[config.mk]
export PLATFORM = asap7
export DESIGN_NAME = quick_spi_target
export DESIGN_NICKNAME = d
export VERILOG_FILES = /design/src/rtl/quick_spi_target.sv
export SDC_FILE = /design/constraint.sdc
export NUM_CORES = 1
export LEC_CHECK = 0
export BUFFER_PORTS_ARGS = -buffer_cell BUFx2_ASAP7_75t_R
export CAP_MARGIN = 20
export CORE_MARGIN = 3
export CORE_UTILIZATION = 58
export CORNER = BC
export DETAILED_ROUTE_END_ITERATION = 10
export PLACE_DENSITY = 0.81
export SKIP_CTS_REPAIR_TIMING = 1
export SLEW_MARGIN = 20
export SYNTH_ARGS = -nofsm -noshare
export SYNTH_HDL_FRONTEND = slang
export SYNTH_SLANG_ARGS = --single-unit
[constraint.sdc]
# times in ps, capacitances in fF
create_clock -name clk_i -period 220 [get_ports clk_i]
set_input_delay 11 -clock clk_i [delete_from_list [all_inputs] [get_ports clk_i]]
set_output_delay 11 -clock clk_i [all_outputs]
set_load 5 [all_outputs]
[src/rtl/quick_spi_target.sv]
// quick_spi_target: SPI target (SCLK idles high, shift on fall, sample on rise, MSB first) with ready/valid TX/RX streams
module quick_spi_target #(
    parameter int MAX_DATA_LENGTH = 16,
    parameter int SYNC_STAGES = 2,
    parameter logic [MAX_DATA_LENGTH-1:0] IDLE_TX_WORD = '0
) (
    input  logic                               clk_i,
    input  logic                               rst_n_i,
    input  logic                               txdata_valid_i,
    output logic                               txdata_ready_o,
    input  logic [MAX_DATA_LENGTH-1:0]         txdata_i,
    output logic                               rxdata_valid_o,
    input  logic                               rxdata_ready_i,
    output logic [MAX_DATA_LENGTH-1:0]         rxdata_o,
    output logic [$clog2(MAX_DATA_LENGTH+1)-1:0] rxdata_len_o,
    output logic                               rx_overflow_o,
    output logic                               tx_underrun_o,
    input  logic                               sclk_i,
    input  logic                               cs_n_i,
    input  logic                               sdata_i,
    output logic                               sdata_o,
    output logic                               sdata_oe_o
);
    localparam int LW = $clog2(MAX_DATA_LENGTH+1);

    typedef enum logic {IDLE, ACTIVE} state_t;

    state_t                     r_state, w_state_next;
    logic [SYNC_STAGES-1:0]     r_sclk_sync, r_cs_sync, r_sd_sync;
    logic                       r_sclk_q, r_cs_q;
    logic [MAX_DATA_LENGTH-1:0] r_tx_hold, r_tx_shift, r_rx_shift, r_rx_data;
    logic                       r_tx_full, r_armed, r_oe, r_rx_valid, r_overflow, r_underrun;
    logic [LW-1:0]              r_count, r_rx_len;
    logic                       w_sclk, w_cs, w_sdata;
    logic                       w_sclk_rise, w_sclk_fall, w_cs_fall, w_cs_rise;
    logic                       w_active, w_post;
    logic [MAX_DATA_LENGTH-1:0] w_rx_next;
    logic [LW-1:0]              w_cnt_next;

    assign w_sclk      = r_sclk_sync[SYNC_STAGES-1];
    assign w_cs        = r_cs_sync[SYNC_STAGES-1];
    assign w_sdata     = r_sd_sync[SYNC_STAGES-1];
    assign w_sclk_rise = w_sclk & ~r_sclk_q;
    assign w_sclk_fall = ~w_sclk & r_sclk_q;
    assign w_cs_fall   = ~w_cs & r_cs_q;
    assign w_cs_rise   = w_cs & ~r_cs_q;
    assign w_active    = (r_state == ACTIVE);
    // A rise coinciding with CS rise must be folded into the posted result
    assign w_rx_next   = (w_active && w_sclk_rise) ? {r_rx_shift[MAX_DATA_LENGTH-2:0], w_sdata} : r_rx_shift;
    assign w_cnt_next  = (w_active && w_sclk_rise && r_count != LW'(MAX_DATA_LENGTH)) ? r_count + 1'b1 : r_count;
    assign w_post      = w_active && w_cs_rise && (w_cnt_next != '0);

    assign txdata_ready_o = ~r_tx_full;
    assign rxdata_valid_o = r_rx_valid;
    assign rxdata_o       = r_rx_data;
    assign rxdata_len_o   = r_rx_len;
    assign rx_overflow_o  = r_overflow;
    assign tx_underrun_o  = r_underrun;
    assign sdata_oe_o     = r_oe;
    assign sdata_o        = r_oe & r_tx_shift[MAX_DATA_LENGTH-1];

    // Synchronize SPI pins into clk_i and keep previous values for edge detection
    always_ff @(posedge clk_i or negedge rst_n_i) begin
        if (!rst_n_i) begin
            r_sclk_sync <= '1;
            r_cs_sync   <= '1;
            r_sd_sync   <= '0;
            r_sclk_q    <= 1'b1;
            r_cs_q      <= 1'b1;
        end else begin
            r_sclk_sync <= {r_sclk_sync[SYNC_STAGES-2:0], sclk_i};
            r_cs_sync   <= {r_cs_sync[SYNC_STAGES-2:0], cs_n_i};
            r_sd_sync   <= {r_sd_sync[SYNC_STAGES-2:0], sdata_i};
            r_sclk_q    <= w_sclk;
            r_cs_q      <= w_cs;
        end
    end

    // State register
    always_ff @(posedge clk_i or negedge rst_n_i) begin
        if (!rst_n_i) r_state <= IDLE;
        else          r_state <= w_state_next;
    end

    // Next state: CS fall selects, CS rise deselects
    always_comb begin
        w_state_next = r_state;
        if (r_state == IDLE && w_cs_fall) w_state_next = ACTIVE;
        if (r_state == ACTIVE && w_cs_rise) w_state_next = IDLE;
    end

    // TX holding/shift registers and RX shift/count while selected
    always_ff @(posedge clk_i or negedge rst_n_i) begin
        if (!rst_n_i) begin
            r_tx_hold  <= '0;
            r_tx_full  <= 1'b0;
            r_tx_shift <= '0;
            r_rx_shift <= '0;
            r_count    <= '0;
            r_armed    <= 1'b0;
            r_oe       <= 1'b0;
            r_underrun <= 1'b0;
        end else begin
            r_underrun <= 1'b0;
            if (!w_active && w_cs_fall) begin
                r_tx_shift <= r_tx_full ? r_tx_hold : IDLE_TX_WORD;
                r_underrun <= ~r_tx_full;
                r_tx_full  <= 1'b0;
                r_count    <= '0;
                r_armed    <= 1'b0;
                r_oe       <= 1'b1;
            end
            if (txdata_valid_i && !r_tx_full) begin
                r_tx_hold <= txdata_i;
                r_tx_full <= 1'b1;
            end
            if (w_active) begin
                r_rx_shift <= w_rx_next;
                r_count    <= w_cnt_next;
                if (w_sclk_rise) r_armed <= 1'b1;
                if (w_sclk_fall && r_armed) r_tx_shift <= {r_tx_shift[MAX_DATA_LENGTH-2:0], 1'b0};
                if (w_cs_rise) begin
                    r_oe    <= 1'b0;
                    r_armed <= 1'b0;
                end
            end
        end
    end

    // RX output register: post on CS rise, drop and flag if the old result is still pending
    always_ff @(posedge clk_i or negedge rst_n_i) begin
        if (!rst_n_i) begin
            r_rx_data  <= '0;
            r_rx_len   <= '0;
            r_rx_valid <= 1'b0;
            r_overflow <= 1'b0;
        end else begin
            r_overflow <= 1'b0;
            if (w_post) begin
                if (r_rx_valid && !rxdata_ready_i) begin
                    r_overflow <= 1'b1;
                end else begin
                    r_rx_data  <= w_rx_next;
                    r_rx_len   <= w_cnt_next;
                    r_rx_valid <= 1'b1;
                end
            end else if (r_rx_valid && rxdata_ready_i) begin
                r_rx_valid <= 1'b0;
            end
        end
    end
endmodule

==> summary by stage, run 1 <==
Power and ir drop
IR analysis of the VDD net gives a maximum drop of between 0.009 and 0.01 V. Power spread over the standard cell area amounts to around 31,000 nW/µm². In this run the static leakage power is ~32 nW. The total power after layout is roughly 2.2 mW.

Floorplan
The starting density of the core is roughly 61%. Measured along the x axis, the die boundary spans 15.84 µm. The area of the die is between 200 and 300 µm². The standard cell core area is 92.36 µm².

The top-level I/O count is 50. The number of core rows is 35. The vertical die dimension is roughly 16 µm.

Worst setup path
The length in cells of the worst reg-to-reg path is 5. The total buffers and inverters traversed by the critical path is 1. In this run the worst path has a maximum fanout of 14. The signal on the critical path passes through AND5x1 -> OA31x2 -> AO211x2 -> BUFx6f -> OA21x2. The kind of cell with the highest combined delay along the critical path is compound AO/OA/AOI/OAI gates. The slack of the worst reg-to-reg path is about 16 ps.

STA classifies the critical path endpoint as a flip-flop. In this design, the stage delay of the slowest critical-path cell is about 60 ps. The type of origin of the critical path is a flip-flop. Counting buffers and inverters, the worst setup path is 5 cells deep. The launching point of the worst reg2reg path is r_count[2]$_DFFE_PN0P_. In this run the worst setup path begins at r_count[2]$_DFFE_PN0P_. The critical path class is flip-flop to flip-flop. The arrival time reported for the critical path endpoint is roughly 240 ps. The standard cell with the maximum stage delay on the critical path is DFFASRHQNx1_ASAP7_75t_R.

The required time at the worst-slack endpoint is ~260 ps.

Timing
The hold violation total from the final report came to 0. The worst slew slack as a fraction of its limit is roughly two thirds. On the final layout, the worst clock skew is roughly 4.8 ps. The count of final setup violators is 0. The final critical delay including setup and external delays is slightly above 200 ps.

For the pin with the worst max-slew slack, the measured transition is 108.6 ps. The maximum achievable frequency is 4893 MHz. The worst setup margin is about 16 ps. In the finished design, the share of the clock period the worst path needs comes to between 90 and 100%. Setup repair after global routing left no endpoint under its margin. The max-slew violation count is 0. The final setup TNS is 0 ps.

Detailed routing
The number of nets with antenna violations after routing is 0. The highest metal layer carrying signal wires in the routed design is M5. For this block, the initial DRC count from the detailed router was 98. In the detailed route, the total length drawn on M4 is 143 µm.

The post-detailed-route via-to-cell ratio is 6.180. The detailed router put a total of roughly 370 µm of wire on M2. The wire length on M3 is between 500 and 600 µm. In the routed design, unresolved DRC markers number 0. The number of iterations in the first detailed-routing pass is 4.

Wires add up to about 1100 µm. The average wire length per cell after detail routing is around 1.7 µm. Across all layers, the routed design uses around 3,800 vias.

Global routing
The global-route wire length before repair is about 1600 µm. Entering global routing, the biggest net connects 38 pins. The number of global-route vias before repair is 3,196. In the global route stage, overall resource usage came out at under 10%.

The overflow left after global routing is 0.

Min path
The worst min-delay path category is input pin to asynchronous set/reset pin.

Clock network
For the worst-skew pair, the clock arrives at the later sink with an insertion delay of 49 ps. Clock-pin slew was measured on the worst setup and hold paths at between 20 and 30 ps. In this run the clock root is driven by a BUFx2_ASAP7_75t_R. Counting the buffers created by CTS gives 9. The deepest level of the CTS H-tree is 3. TritonCTS built the clock tree.

The clock sink count is slightly below 90. The number of buffers on the longest clock path is 2.

Finish
Compared with the post-synthesis result, the final layout area differs by 26.36%. The post-route netlist has between 30% and 40% of its cells at a drive strength greater than 1. The number of nets in the finished design is approximately 560. The final core utilization is about three quarters. 0 antenna diodes ended up in the layout.

Yosys
The biggest area contributor in the post-synthesis netlist is DFFASRHQNx1_ASAP7_75t_R. The most used standard cell by instance count after synthesis is DFFASRHQNx1_ASAP7_75t_R. The number of different library cells used by synthesis comes to 35. In the post-synthesis netlist, the biggest area contributors are DFFASRHQNx1_ASAP7_75t_R 60%, OA222x2_ASAP7_75t_R 4.7%, INVx1_ASAP7_75t_R 3.9%, NOR2x1_ASAP7_75t_R 3.9%, OA21x2_ASAP7_75t_R 3.8%. After synthesis the cells add up to around 56 µm². In the synthesized netlist, the number of instances is 328.

The area share of the largest cell type after synthesis is between 60% and 70%. For this run, the number of Yosys warnings is 1. The average cell area after synthesis is roughly 0.17 µm². The flip-flop and latch count after synthesis is 89. The share of synthesized registers carrying an async set or reset is 100.0%. The dominant register cell in the synthesized netlist is DFFASRHQNx1_ASAP7_75t_R. After synthesis, flip-flops and latches occupy around 60% of the total area. Counting instances in the post-synthesis netlist gives the leading cell types as 89 x DFFASRHQNx1_ASAP7_75t_R, 50 x INVx1_ASAP7_75t_R, 25 x NOR2x1_ASAP7_75t_R.

Status
The run finished with clean final reports.

Placement
During placement, the flow inserted port buffers numbering between 40 and 50. Routability-driven placement finished with a final weighted congestion of around 0.52. OpenSTA, run right after detailed placement, puts the worst setup slack at between 20 and 25 ps.

Detailed placement finished with a half-perimeter wire length of around 740 µm.

Run
The tool flagged a number of max-cap violations equal to 0.
## worst register-to-register path, stage by stage (launching register included)
cell	delay (ps)
DFFASRHQNx1_ASAP7_75t_R	60
AND5x1_ASAP7_75t_R	34
OA31x2_ASAP7_75t_R	24
AO211x2_ASAP7_75t_R	30
BUFx6f_ASAP7_75t_R	25
OA21x2_ASAP7_75t_R	20
## area by class of cell
type	count	area [µm²]
Clock inverter	3	0.2624
Inverter	52	2.318
Fill cell	428	21.36
Multi-Input combinational cell	169	18.02
Timing Repair Buffer	126	9.462
Sequential cell	89	33.74
Tie cell	89	3.893
Tap cell	70	2.041
Clock buffer	13	1.268
## report_power, final
| part | internal [mW] | switching (mW) |
|---|---|---|
| Sequential | 0.882 | 0.171 |
| Clock | 0.138 | 0.202 |
| Combinational | 0.420 | 0.416 |
## metal layers
metal	global-route usage [%]	vias up
M2	10.52	2073
M6	0	0
M7	0	-
M1	-	1398
M5	1.650	0
M4	2.429	32
M3	8.661	273
## sequential cells by signal, summed over array words and instances, names as in the netlist
register	count
r_tx_full	1
r_count	5
r_tx_hold	16
r_sd_sync	2
rx_overflow_o	1
r_state	1
r_tx_shift	16
rxdata_o	16
rxdata_len_o	5
sdata_oe_o	1
tx_underrun_o	1
rxdata_valid_o	1
r_sclk_sync	2
r_armed	1
r_cs_sync	2
r_cs_q	1
r_rx_shift	16
r_sclk_q	1
## logic make-up after synthesis
family / synth area share, %
simple gates: 13.44
fa+ha+maj: 0.2335
flops: 60.04
buf+inv: 7.810
other cells: 0.07784
compound gates: 17.54
xor+xnor: 0.8563
## per-stage QoR
step	cells	cell area, µm²	hold slack (ps)
floorplan	416	60.04	-14.79
global placement	529	64.66	12.18
detailed placement	529	64.66	12.23
CTS	545	66.19	-41.46
global route	611	71.00	0.8214
finish	611	71.00	0.8760
## placed cells by master, fill, tap and decap left out, drive strengths merged
cell type and n:
AOI21 16, NOR2 25, OAI21 2, OR3 4, NAND2 24, OA211 1, AND5 2, AND4 1
XOR2 2, BUF 139, OR2 1, INV 55, OR4 3, AND2 20, OAI22 1, OA21 21
AOI211 1, TIEHI 89, AO21 24, AO211 1, XNOR2 1, AND3 2, DFFASRHQN 89, MAJ 1
OA222 15, OA31 1
## worst paths after layout
kind                                                   end
max in group asynchronous       r_rx_shift[11]$_DFFE_PN0P_
worst max-delay path              rxdata_o[12]$_DFFE_PN0P_
worst max register to register    rxdata_o[12]$_DFFE_PN0P_
worst min register to register    r_sclk_sync[1]$_DFF_PN1_
worst min-delay path                    r_sclk_q$_DFF_PN1_
min in group clk_i                 rx_overflow_o$_DFF_PN0_
Note: power is estimated with default switching activity, not from simulation.
==> inputs of run 2 (changes only) <==
--- a/config.mk
+++ b/config.mk
@@ -8,12 +8,14 @@
 export BUFFER_PORTS_ARGS = -buffer_cell BUFx2_ASAP7_75t_R
 export CAP_MARGIN = 20
 export CORE_MARGIN = 3
-export CORE_UTILIZATION = 58
+export CORE_UTILIZATION = 60
 export CORNER = BC
+export CTS_BUF_LIST = BUFx8_ASAP7_75t_R
 export DETAILED_ROUTE_END_ITERATION = 10
-export PLACE_DENSITY = 0.81
+export PLACE_DENSITY = 0.83
 export SKIP_CTS_REPAIR_TIMING = 1
 export SLEW_MARGIN = 20
 export SYNTH_ARGS = -nofsm -noshare
 export SYNTH_HDL_FRONTEND = slang
 export SYNTH_SLANG_ARGS = --single-unit
+export TNS_END_PERCENT = 100
==> run 2 against run 1 <==
Effect of this change: power rose by 0.46%; first-iteration DRC count rose by 37%; critical path depth did not move; critical path type unchanged; sequential share of layout area rose by 0.98 points; clock power rose by 22%; clock skew fell by 2.4 ps; die area fell by 2.1%; highest routed layer unchanged; sequential power barely moved; utilization rose by 2.0 points; critical endpoint is now rxdata_o[15]$_DFFE_PN0P_; setup slack got worse by 8.5 ps; register-to-register slack got worse by 8 ps.
==> summary by stage, run 2 (synthesis results as in run 1) <==
Clock network
The post-CTS clock slew at the launch and capture registers of the worst setup and hold paths is 13 ps (was 30 ps). The CTS tree was done (unchanged). The number of buffers on the longest clock path is 2 (unchanged). The deepest level of the CTS H-tree came to 3 (unchanged). The clock latency at the later pin of the worst-skew pair is 40 ps (was 49 ps).

The library cell used as clock root buffer is BUFx8_ASAP7_75t_R (was BUFx2_ASAP7_75t_R). The clock sink count was 89 (unchanged). The TritonCTS buffer count was 9 (unchanged).

Detailed routing
The total length of routed wires is 1039 µm (was 1062 µm). The post-detailed-route via-to-cell ratio came to 6.292 (was 6.180). The vias after detailed routing is 3,662 (was 3,776). The total DRC errors in the routed layout came to 0 (unchanged).

The average wire length per cell after detail routing is 1.785 µm (was 1.738 µm). The M2 wire length was 360 µm (was 366 µm). The number of nets with antenna violations after routing is 0 (unchanged). The wire length on M3 was 494 µm (was 513 µm). The starting DRC count in detailed routing is 134 (was 98). The number of iterations in the first detailed-routing pass came to 4 (unchanged). The routed length on M4 is 140 µm (was 143 µm).

Global routing
The global-route wire length before repair is 1594 µm (was 1571 µm). The routing layer with the top usage in global route is M2 (unchanged). The M4 usage in global routing is 2.353% (was 2.429%). The global routing M3 resource utilization was 8.535% (was 8.661%). The global-route track usage on M2 came to 11.32% (was 10.52%). The number of global-route vias before repair is 3,241 (was 3,196). The largest net degree at the start of global routing is 43 (was 38). The global routing usage summed across all routing layers is 4.907% (was 4.726%). The overflow left after global routing is 0 (unchanged).

Timing
The final clock skew is 2.381 ps (was 4.813 ps). The final critical delay including setup and external delays is 212.8 ps (was 204.4 ps). The worst hold-check slack is 1.036 ps (was 0.8760 ps). The final setup TNS is 0 ps (unchanged).

The worst slew slack as a fraction of its limit came to 54.24% (was 66.07%). The transition time of the tightest slew-check pin came to 146.4 ps (was 108.6 ps). The count of final setup violators is 0 (unchanged).

The hold violation total from the final report was 0 (unchanged). RSZ-0062 raised after global routing: false (unchanged). The max-slew violation count was 0 (unchanged).

The final clock period utilization by the worst path was 96.75% (was 92.89%). The maximum achievable frequency is 4698 MHz (was 4893 MHz).

Power and ir drop
The power density over cell area is 32,170 nW/µm² (was 31,370 nW/µm²). The net switching share of the total power was 34.32% (was 35.41%). The clock share of power is 18.5% (was 15.3%). The static power due to leakage came to 30.90 nW (was 31.69 nW).

The net load switching power is 0.7680 mW (was 0.7887 mW). The total power after layout was 2.238 mW (was 2.228 mW). The part of the power in combinational logic is 34.3% (was 37.5%). The share of power burned in registers is 47.1% (was 47.2%). The internal power is 1.470 mW (was 1.439 mW). The peak supply drop is 0.01030 V (was 0.009978 V).

Floorplan
The area of the die is 245.8 µm² (was 251.0 µm²). The starting density of the core is 63.68% (was 60.84%). The vertical die dimension is 15.68 µm (was 15.84 µm). The number of core rows is 34 (was 35). The standard cell core area is 88.24 µm² (was 92.36 µm²). The die span in x is 15.68 µm (was 15.84 µm).

The top-level I/O count is 50 (unchanged).

Worst setup path
The type of origin of the critical path is a flip-flop (unchanged). The gate family responsible for the most delay along the worst path is flip-flops (was compound AO/OA/AOI/OAI gates). The highest net fanout along the worst path is 42 (was 14).

The standard cell with the maximum stage delay on the critical path is DFFASRHQNx1_ASAP7_75t_R (unchanged). The required time at the worst-slack endpoint is 246 ps (was 255 ps). The arrival time reported for the critical path endpoint is 239 ps (was 240 ps).

Crit-path cells: INVx3 -> AND5x2 -> AO211x2 -> BUFx6f -> OA21x2 (was AND5x1 -> OA31x2 -> AO211x2 -> BUFx6f -> OA21x2). The critical path class was flip-flop to flip-flop (unchanged). The endpoint class of the critical path is a flip-flop (unchanged). The slack of the worst reg-to-reg path is 7 ps (was 16 ps).

The delay of the slowest critical-path stage came to 62 ps (was 60 ps). The total buffers and inverters traversed by the critical path is 2 (was 1).

Finish
The number of inserted filler cells in the final layout is 401 (was 428). The final standard cell count with taps included and fillers excluded was 582 (was 611). The number of nets in the finished design came to 534 (was 559). The number of diodes added for antenna fixing was 0 (unchanged).

Commonest cells after routing, fill and taps aside: 92 x BUFx2_ASAP7_75t_R, 89 x DFFASRHQNx1_ASAP7_75t_R, 89 x TIEHIx1_ASAP7_75t_R, 51 x INVx1_ASAP7_75t_R, 25 x NOR2x1_ASAP7_75t_R (was 126 x BUFx2_ASAP7_75t_R, 89 x DFFASRHQNx1_ASAP7_75t_R, 89 x TIEHIx1_ASAP7_75t_R, 50 x INVx1_ASAP7_75t_R, 25 x NOR2x1_ASAP7_75t_R). The ratio of cells with drive above 1 in the final layout is 35.80% (was 39.19%). The most frequent standard cell in the layout excluding fill and tap cells is BUFx2_ASAP7_75t_R (unchanged). The final core utilization was 78.85% (was 76.87%). The relative area change from synthesis to final layout is 23.82% (was 26.36%).

Placement
The number of input and output port buffers inserted is 49 (unchanged). The final weighted congestion of routability-driven global placement is 0.5324 (was 0.5237). The placed cell count is 525 (was 529). The HPWL reported at the end of detailed placement is 724.8 µm (was 740.2 µm).

Min path
The worst min-delay path category is input pin to asynchronous set/reset pin (unchanged).

Run
The number of maximum-capacitance violations is 0 (unchanged).

Status
Run status: completed (unchanged).
## run 2: changes by cell type in the layout (fill, tap and decap cells not counted), moves of 2 or more
cell and change:
BUFx8_ASAP7_75t_R +10, BUFx3_ASAP7_75t_R -2, BUFx2_ASAP7_75t_R -34, BUFx12_ASAP7_75t_R -2
## run 2: path summary, 6_finish.rpt
| path | startpoint | endpoint | cells after the start |
|---|---|---|---|
| max | r_state$_DFFE_PN0P_ | rxdata_o[15]$_DFFE_PN0P_ | 5 |
| min | rst_n_i | r_tx_hold[8]$_DFFE_PN0P_ | 2 |
| max reg2reg | r_state$_DFFE_PN0P_ | rxdata_o[15]$_DFFE_PN0P_ | 5 |
| min reg2reg | r_cs_sync[0]$_DFF_PN1_ | r_cs_sync[1]$_DFF_PN1_ | 1 |
| max in group asynchronous | rst_n_i | rxdata_o[13]$_DFFE_PN0P_ | 3 |
| min in group clk_i | sclk_i | r_sclk_sync[0]$_DFF_PN1_ | 4 |
## run 2: metrics by stage
stage | instance area [µm²] | worst slack [ps]
after floorplan | 60.04 | 31.79
after global routing | 69.58 | 4.051
after CTS | 66.44 | 12.68
after detailed placement | 64.43 | 15.72
after global placement | 64.43 | 19.67
final | 69.58 | 7.152
## run 2: area by class of cell
cell class	instances	area, µm²	area share, %
tie cells	89	3.893	5.595
flip-flops and latches	89	33.74	48.49
clock inverters	4	0.2624	0.3772
well taps	68	1.983	2.850
clock buffers	10	1.750	2.515
inverters	52	2.318	3.332
repair buffers	101	7.611	10.94
multi-input cells	169	18.02	25.90
## run 2: power groups by stage
stage | logic [mW] | registers (mW) | clock network [mW]
2_1_floorplan | 0.614 | 1.04 | 0
3_3_place_gp | 0.743 | 1.06 | 0
3_5_place_dp | 0.757 | 1.06 | 0
4_1_cts | 0.758 | 1.05 | 0.416
5_1_grt | 0.812 | 1.07 | 0.433
6_report | 0.769 | 1.06 | 0.414
## run 2: metal layers
metal	share of wire (%)	up-vias
M5	4.1	0
M2	35	2015
M4	13	33
M7	0	-
M1	-	1346
M3	48	268
M6	0	0
==> inputs of run 3 (changes only) <==
--- a/config.mk
+++ b/config.mk
@@ -13,6 +13,7 @@
 export CTS_BUF_LIST = BUFx8_ASAP7_75t_R
 export DETAILED_ROUTE_END_ITERATION = 10
 export PLACE_DENSITY = 0.83
+export SETUP_SLACK_MARGIN = 40.0
 export SKIP_CTS_REPAIR_TIMING = 1
 export SLEW_MARGIN = 20
 export SYNTH_ARGS = -nofsm -noshare
==> run 3 against run 2 <==
Effect of this change: routed wire length rose by 7.1%; first-iteration DRC count decreased by 13%; combinational power up 3.5%; flip-flop and latch count unchanged; critical endpoint is now rxdata_o[11]$_DFFE_PN0P_; largest cell class unchanged; highest routed layer unchanged.
==> summary by stage, run 3 (synthesis results as in run 1) <==
Floorplan
The area of the die is 245.8 µm² (unchanged). The top-level I/O count came to 50 (unchanged). The starting density of the core came to 63.68% (unchanged).

The die span in x was 15.68 µm (unchanged). The standard cell core area was 88.24 µm² (unchanged). The vertical die dimension was 15.68 µm (unchanged). The number of core rows is 34 (unchanged).

Timing
The count of final setup violators is 0 (unchanged). The hold violation total from the final report is 0 (unchanged). The worst slew slack as a fraction of its limit is 63.12% (was 54.24%). RSZ-0062 raised after global routing: true (was false). The maximum achievable frequency is 5134 MHz (was 4698 MHz).

The max-slew violation count is 0 (unchanged). The transition time of the tightest slew-check pin came to 118.0 ps (was 146.4 ps). The final clock skew is 2.906 ps (was 2.381 ps). The final clock period utilization by the worst path was 88.53% (was 96.75%).

The final setup TNS is 0 ps (unchanged). The final critical delay including setup and external delays is 194.8 ps (was 212.8 ps).

Finish
The number of nets in the finished design was 560 (was 534). The number of diodes added for antenna fixing is 0 (unchanged). The number of inserted filler cells in the final layout is 354 (was 401). The ratio of cells with drive above 1 in the final layout was 39.85% (was 35.80%).

The area of combinational cells with multiple inputs was 18.36 µm² (was 18.02 µm²). Commonest cells after routing, fill and taps aside: 94 x BUFx2_ASAP7_75t_R, 89 x DFFASRHQNx1_ASAP7_75t_R, 89 x TIEHIx1_ASAP7_75t_R, 50 x INVx1_ASAP7_75t_R, 25 x NOR2x1_ASAP7_75t_R (was 92 x BUFx2_ASAP7_75t_R, 89 x DFFASRHQNx1_ASAP7_75t_R, 89 x TIEHIx1_ASAP7_75t_R, 51 x INVx1_ASAP7_75t_R, 25 x NOR2x1_ASAP7_75t_R). The relative area change from synthesis to final layout is 29.97% (was 23.82%).

The most frequent standard cell in the layout excluding fill and tap cells is BUFx2_ASAP7_75t_R (unchanged). The final standard cell count with taps included and fillers excluded is 610 (was 582). The storage element area is 33.74 µm² (unchanged).

Worst setup path
The standard cell with the maximum stage delay on the critical path is DFFASRHQNx1_ASAP7_75t_R (unchanged). The arrival time reported for the critical path endpoint is 222 ps (was 239 ps). The type of origin of the critical path was a flip-flop (unchanged). The reg-to-reg critical path endpoint is rxdata_o[11]$_DFFE_PN0P_ (was rxdata_o[15]$_DFFE_PN0P_). The required time at the worst-slack endpoint was 247 ps (was 246 ps).

The endpoint class of the critical path is a flip-flop (unchanged). The critical path class was flip-flop to flip-flop (unchanged). The delay of the slowest critical-path stage is 56 ps (was 62 ps). Crit-path cells: AND5x1 -> OA31x2 -> AO211x2 -> BUFx12f -> OA21x2 (was INVx3 -> AND5x2 -> AO211x2 -> BUFx6f -> OA21x2). The total buffers and inverters traversed by the critical path is 1 (was 2).

The highest net fanout along the worst path came to 21 (was 42). The gate family responsible for the most delay along the worst path is compound AO/OA/AOI/OAI gates (was flip-flops). The launching point of the worst reg2reg path is r_count[2]$_DFFE_PN0P_ (was r_state$_DFFE_PN0P_).

The slack of the worst reg-to-reg path is 25 ps (was 7 ps). The length in cells of the worst reg-to-reg path came to 5 (unchanged).

Power and ir drop
The peak supply drop is 0.01046 V (was 0.01030 V). The internal power is 1.515 mW (was 1.470 mW). The static power due to leakage came to 35.29 nW (was 30.90 nW). The net switching share of the total power is 34.59% (was 34.32%). The net load switching power is 0.8012 mW (was 0.7680 mW). The clock share of power was 20.2% (was 18.5%). The part of the power in combinational logic was 34.4% (was 34.3%).

The share of power burned in registers is 45.4% (was 47.1%). The power density over cell area is 31,710 nW/µm² (was 32,170 nW/µm²).

Clock network
The clock sink count was 89 (unchanged). The deepest level of the CTS H-tree came to 3 (unchanged). The CTS tree was done (unchanged). The TritonCTS buffer count is 9 (unchanged). The post-CTS clock slew at the launch and capture registers of the worst setup and hold paths was 14 ps (was 13 ps). The number of buffers on the longest clock path is 2 (unchanged). The clock latency at the later pin of the worst-skew pair was 41 ps (was 40 ps).

The library cell used as clock root buffer is BUFx8_ASAP7_75t_R (unchanged).

Placement
The HPWL reported at the end of detailed placement is 735.1 µm (was 724.8 µm). The number of input and output port buffers inserted is 49 (unchanged). The final weighted congestion of routability-driven global placement is 0.5392 (was 0.5324). The placed cell count is 526 (was 525).

Min path
The worst hold path cell count is 4. The worst hold path begins at sdata_i. The worst hold path terminates at r_sd_sync[0]$_DFF_PN0_. The worst min-delay path category is input pin to flip-flop (was input pin to asynchronous set/reset pin).

Detailed routing
The average wire length per cell after detail routing came to 1.825 µm (was 1.785 µm). The post-detailed-route via-to-cell ratio was 6.234 (was 6.292). The total DRC errors in the routed layout is 0 (unchanged). The number of nets with antenna violations after routing was 0 (unchanged). The total length of routed wires is 1113 µm (was 1039 µm). The vias after detailed routing is 3,803 (was 3,662). The starting DRC count in detailed routing is 117 (was 134). The number of iterations in the first detailed-routing pass is 4 (unchanged).

Global routing
The global routing usage summed across all routing layers is 4.915% (was 4.907%). The largest net degree at the start of global routing is 43 (unchanged). The global-route wire length before repair is 1598 µm (was 1594 µm). The overflow left after global routing was 0 (unchanged).

The number of global-route vias before repair came to 3,169 (was 3,241).

Status
Run status: completed (unchanged).

Run
The number of maximum-capacitance violations is 0 (unchanged).
-- run 3: stage by stage --
stage | setup slack [ps] | area, µm² | util [%] | hold slack [ps] | power, mW
floorplan | 32.03 | 60.11 | - | -14.79 | 1.658
global placement | 18.18 | 64.52 | 73.12 | 12.22 | 1.808
detailed placement | 17.02 | 64.52 | 73.12 | 12.23 | 1.820
CTS | 12.73 | 66.89 | 75.81 | -32.19 | 2.276
global route | 22.69 | 73.03 | 82.77 | 2.573 | 2.385
finish | 25.23 | 73.03 | 82.77 | 3.354 | 2.316
-- run 3: worst register-to-register path, stage by stage, from the launching register on --
cell and delay [ps]:
DFFASRHQNx1_ASAP7_75t_R 56, AND5x1_ASAP7_75t_R 33, OA31x2_ASAP7_75t_R 24, AO211x2_ASAP7_75t_R 25, BUFx12f_ASAP7_75t_R 19, OA21x2_ASAP7_75t_R 23
-- run 3: how the worst max path moves through the flow --
stage | startpoint | end | depth (start not counted)
finish | r_count[2]$_DFFE_PN0P_ | rxdata_o[11]$_DFFE_PN0P_ | 5
global route | r_count[2]$_DFFE_PN0P_ | rxdata_o[9]$_DFFE_PN0P_ | 5
CTS | r_state$_DFFE_PN0P_ | rxdata_o[11]$_DFFE_PN0P_ | 5
detailed placement | r_state$_DFFE_PN0P_ | rxdata_o[12]$_DFFE_PN0P_ | 5
global placement | r_state$_DFFE_PN0P_ | rxdata_o[11]$_DFFE_PN0P_ | 5
floorplan | r_count[2]$_DFFE_PN0P_ | rxdata_len_o[4]$_DFFE_PN0P_ | 5
-- run 3: layout make-up --
| class | instances | area share, % |
|---|---|---|
| repair buffers | 126 | 14.17 |
| inverters | 52 | 3.194 |
| flip-flops and latches | 89 | 46.20 |
| clock buffers | 11 | 2.635 |
| clock inverters | 5 | 0.6189 |
| tie cells | 89 | 5.330 |
| well taps | 68 | 2.715 |
| multi-input cells | 170 | 25.13 |
-- run 3: routing by layer --
| metal | up-vias | GRT usage, % | part of all wire (%) | wire, µm |
|---|---|---|---|---|
| M1 | 1401 | - | - | - |
| M2 | 2058 | 11.11 | 33 | 366 |
| M3 | 306 | 8.655 | 47 | 526 |
| M4 | 38 | 2.369 | 15 | 170 |
| M5 | 0 | 2.147 | 4.4 | 49 |
| M6 | 0 | 0 | 0 | 0 |
| M7 | - | 0 | 0 | 0 |
-- run 3: power by group through the flow --
| stage | clock network [mW] | logic (mW) | registers [mW] |
|---|---|---|---|
| 4_1_cts | 0.466 | 0.758 | 1.05 |
| 3_5_place_dp | 0 | 0.757 | 1.06 |
| 2_1_floorplan | 0 | 0.615 | 1.04 |
| 6_report | 0.467 | 0.796 | 1.05 |
| 5_1_grt | 0.484 | 0.836 | 1.06 |
| 3_3_place_gp | 0 | 0.745 | 1.06 |
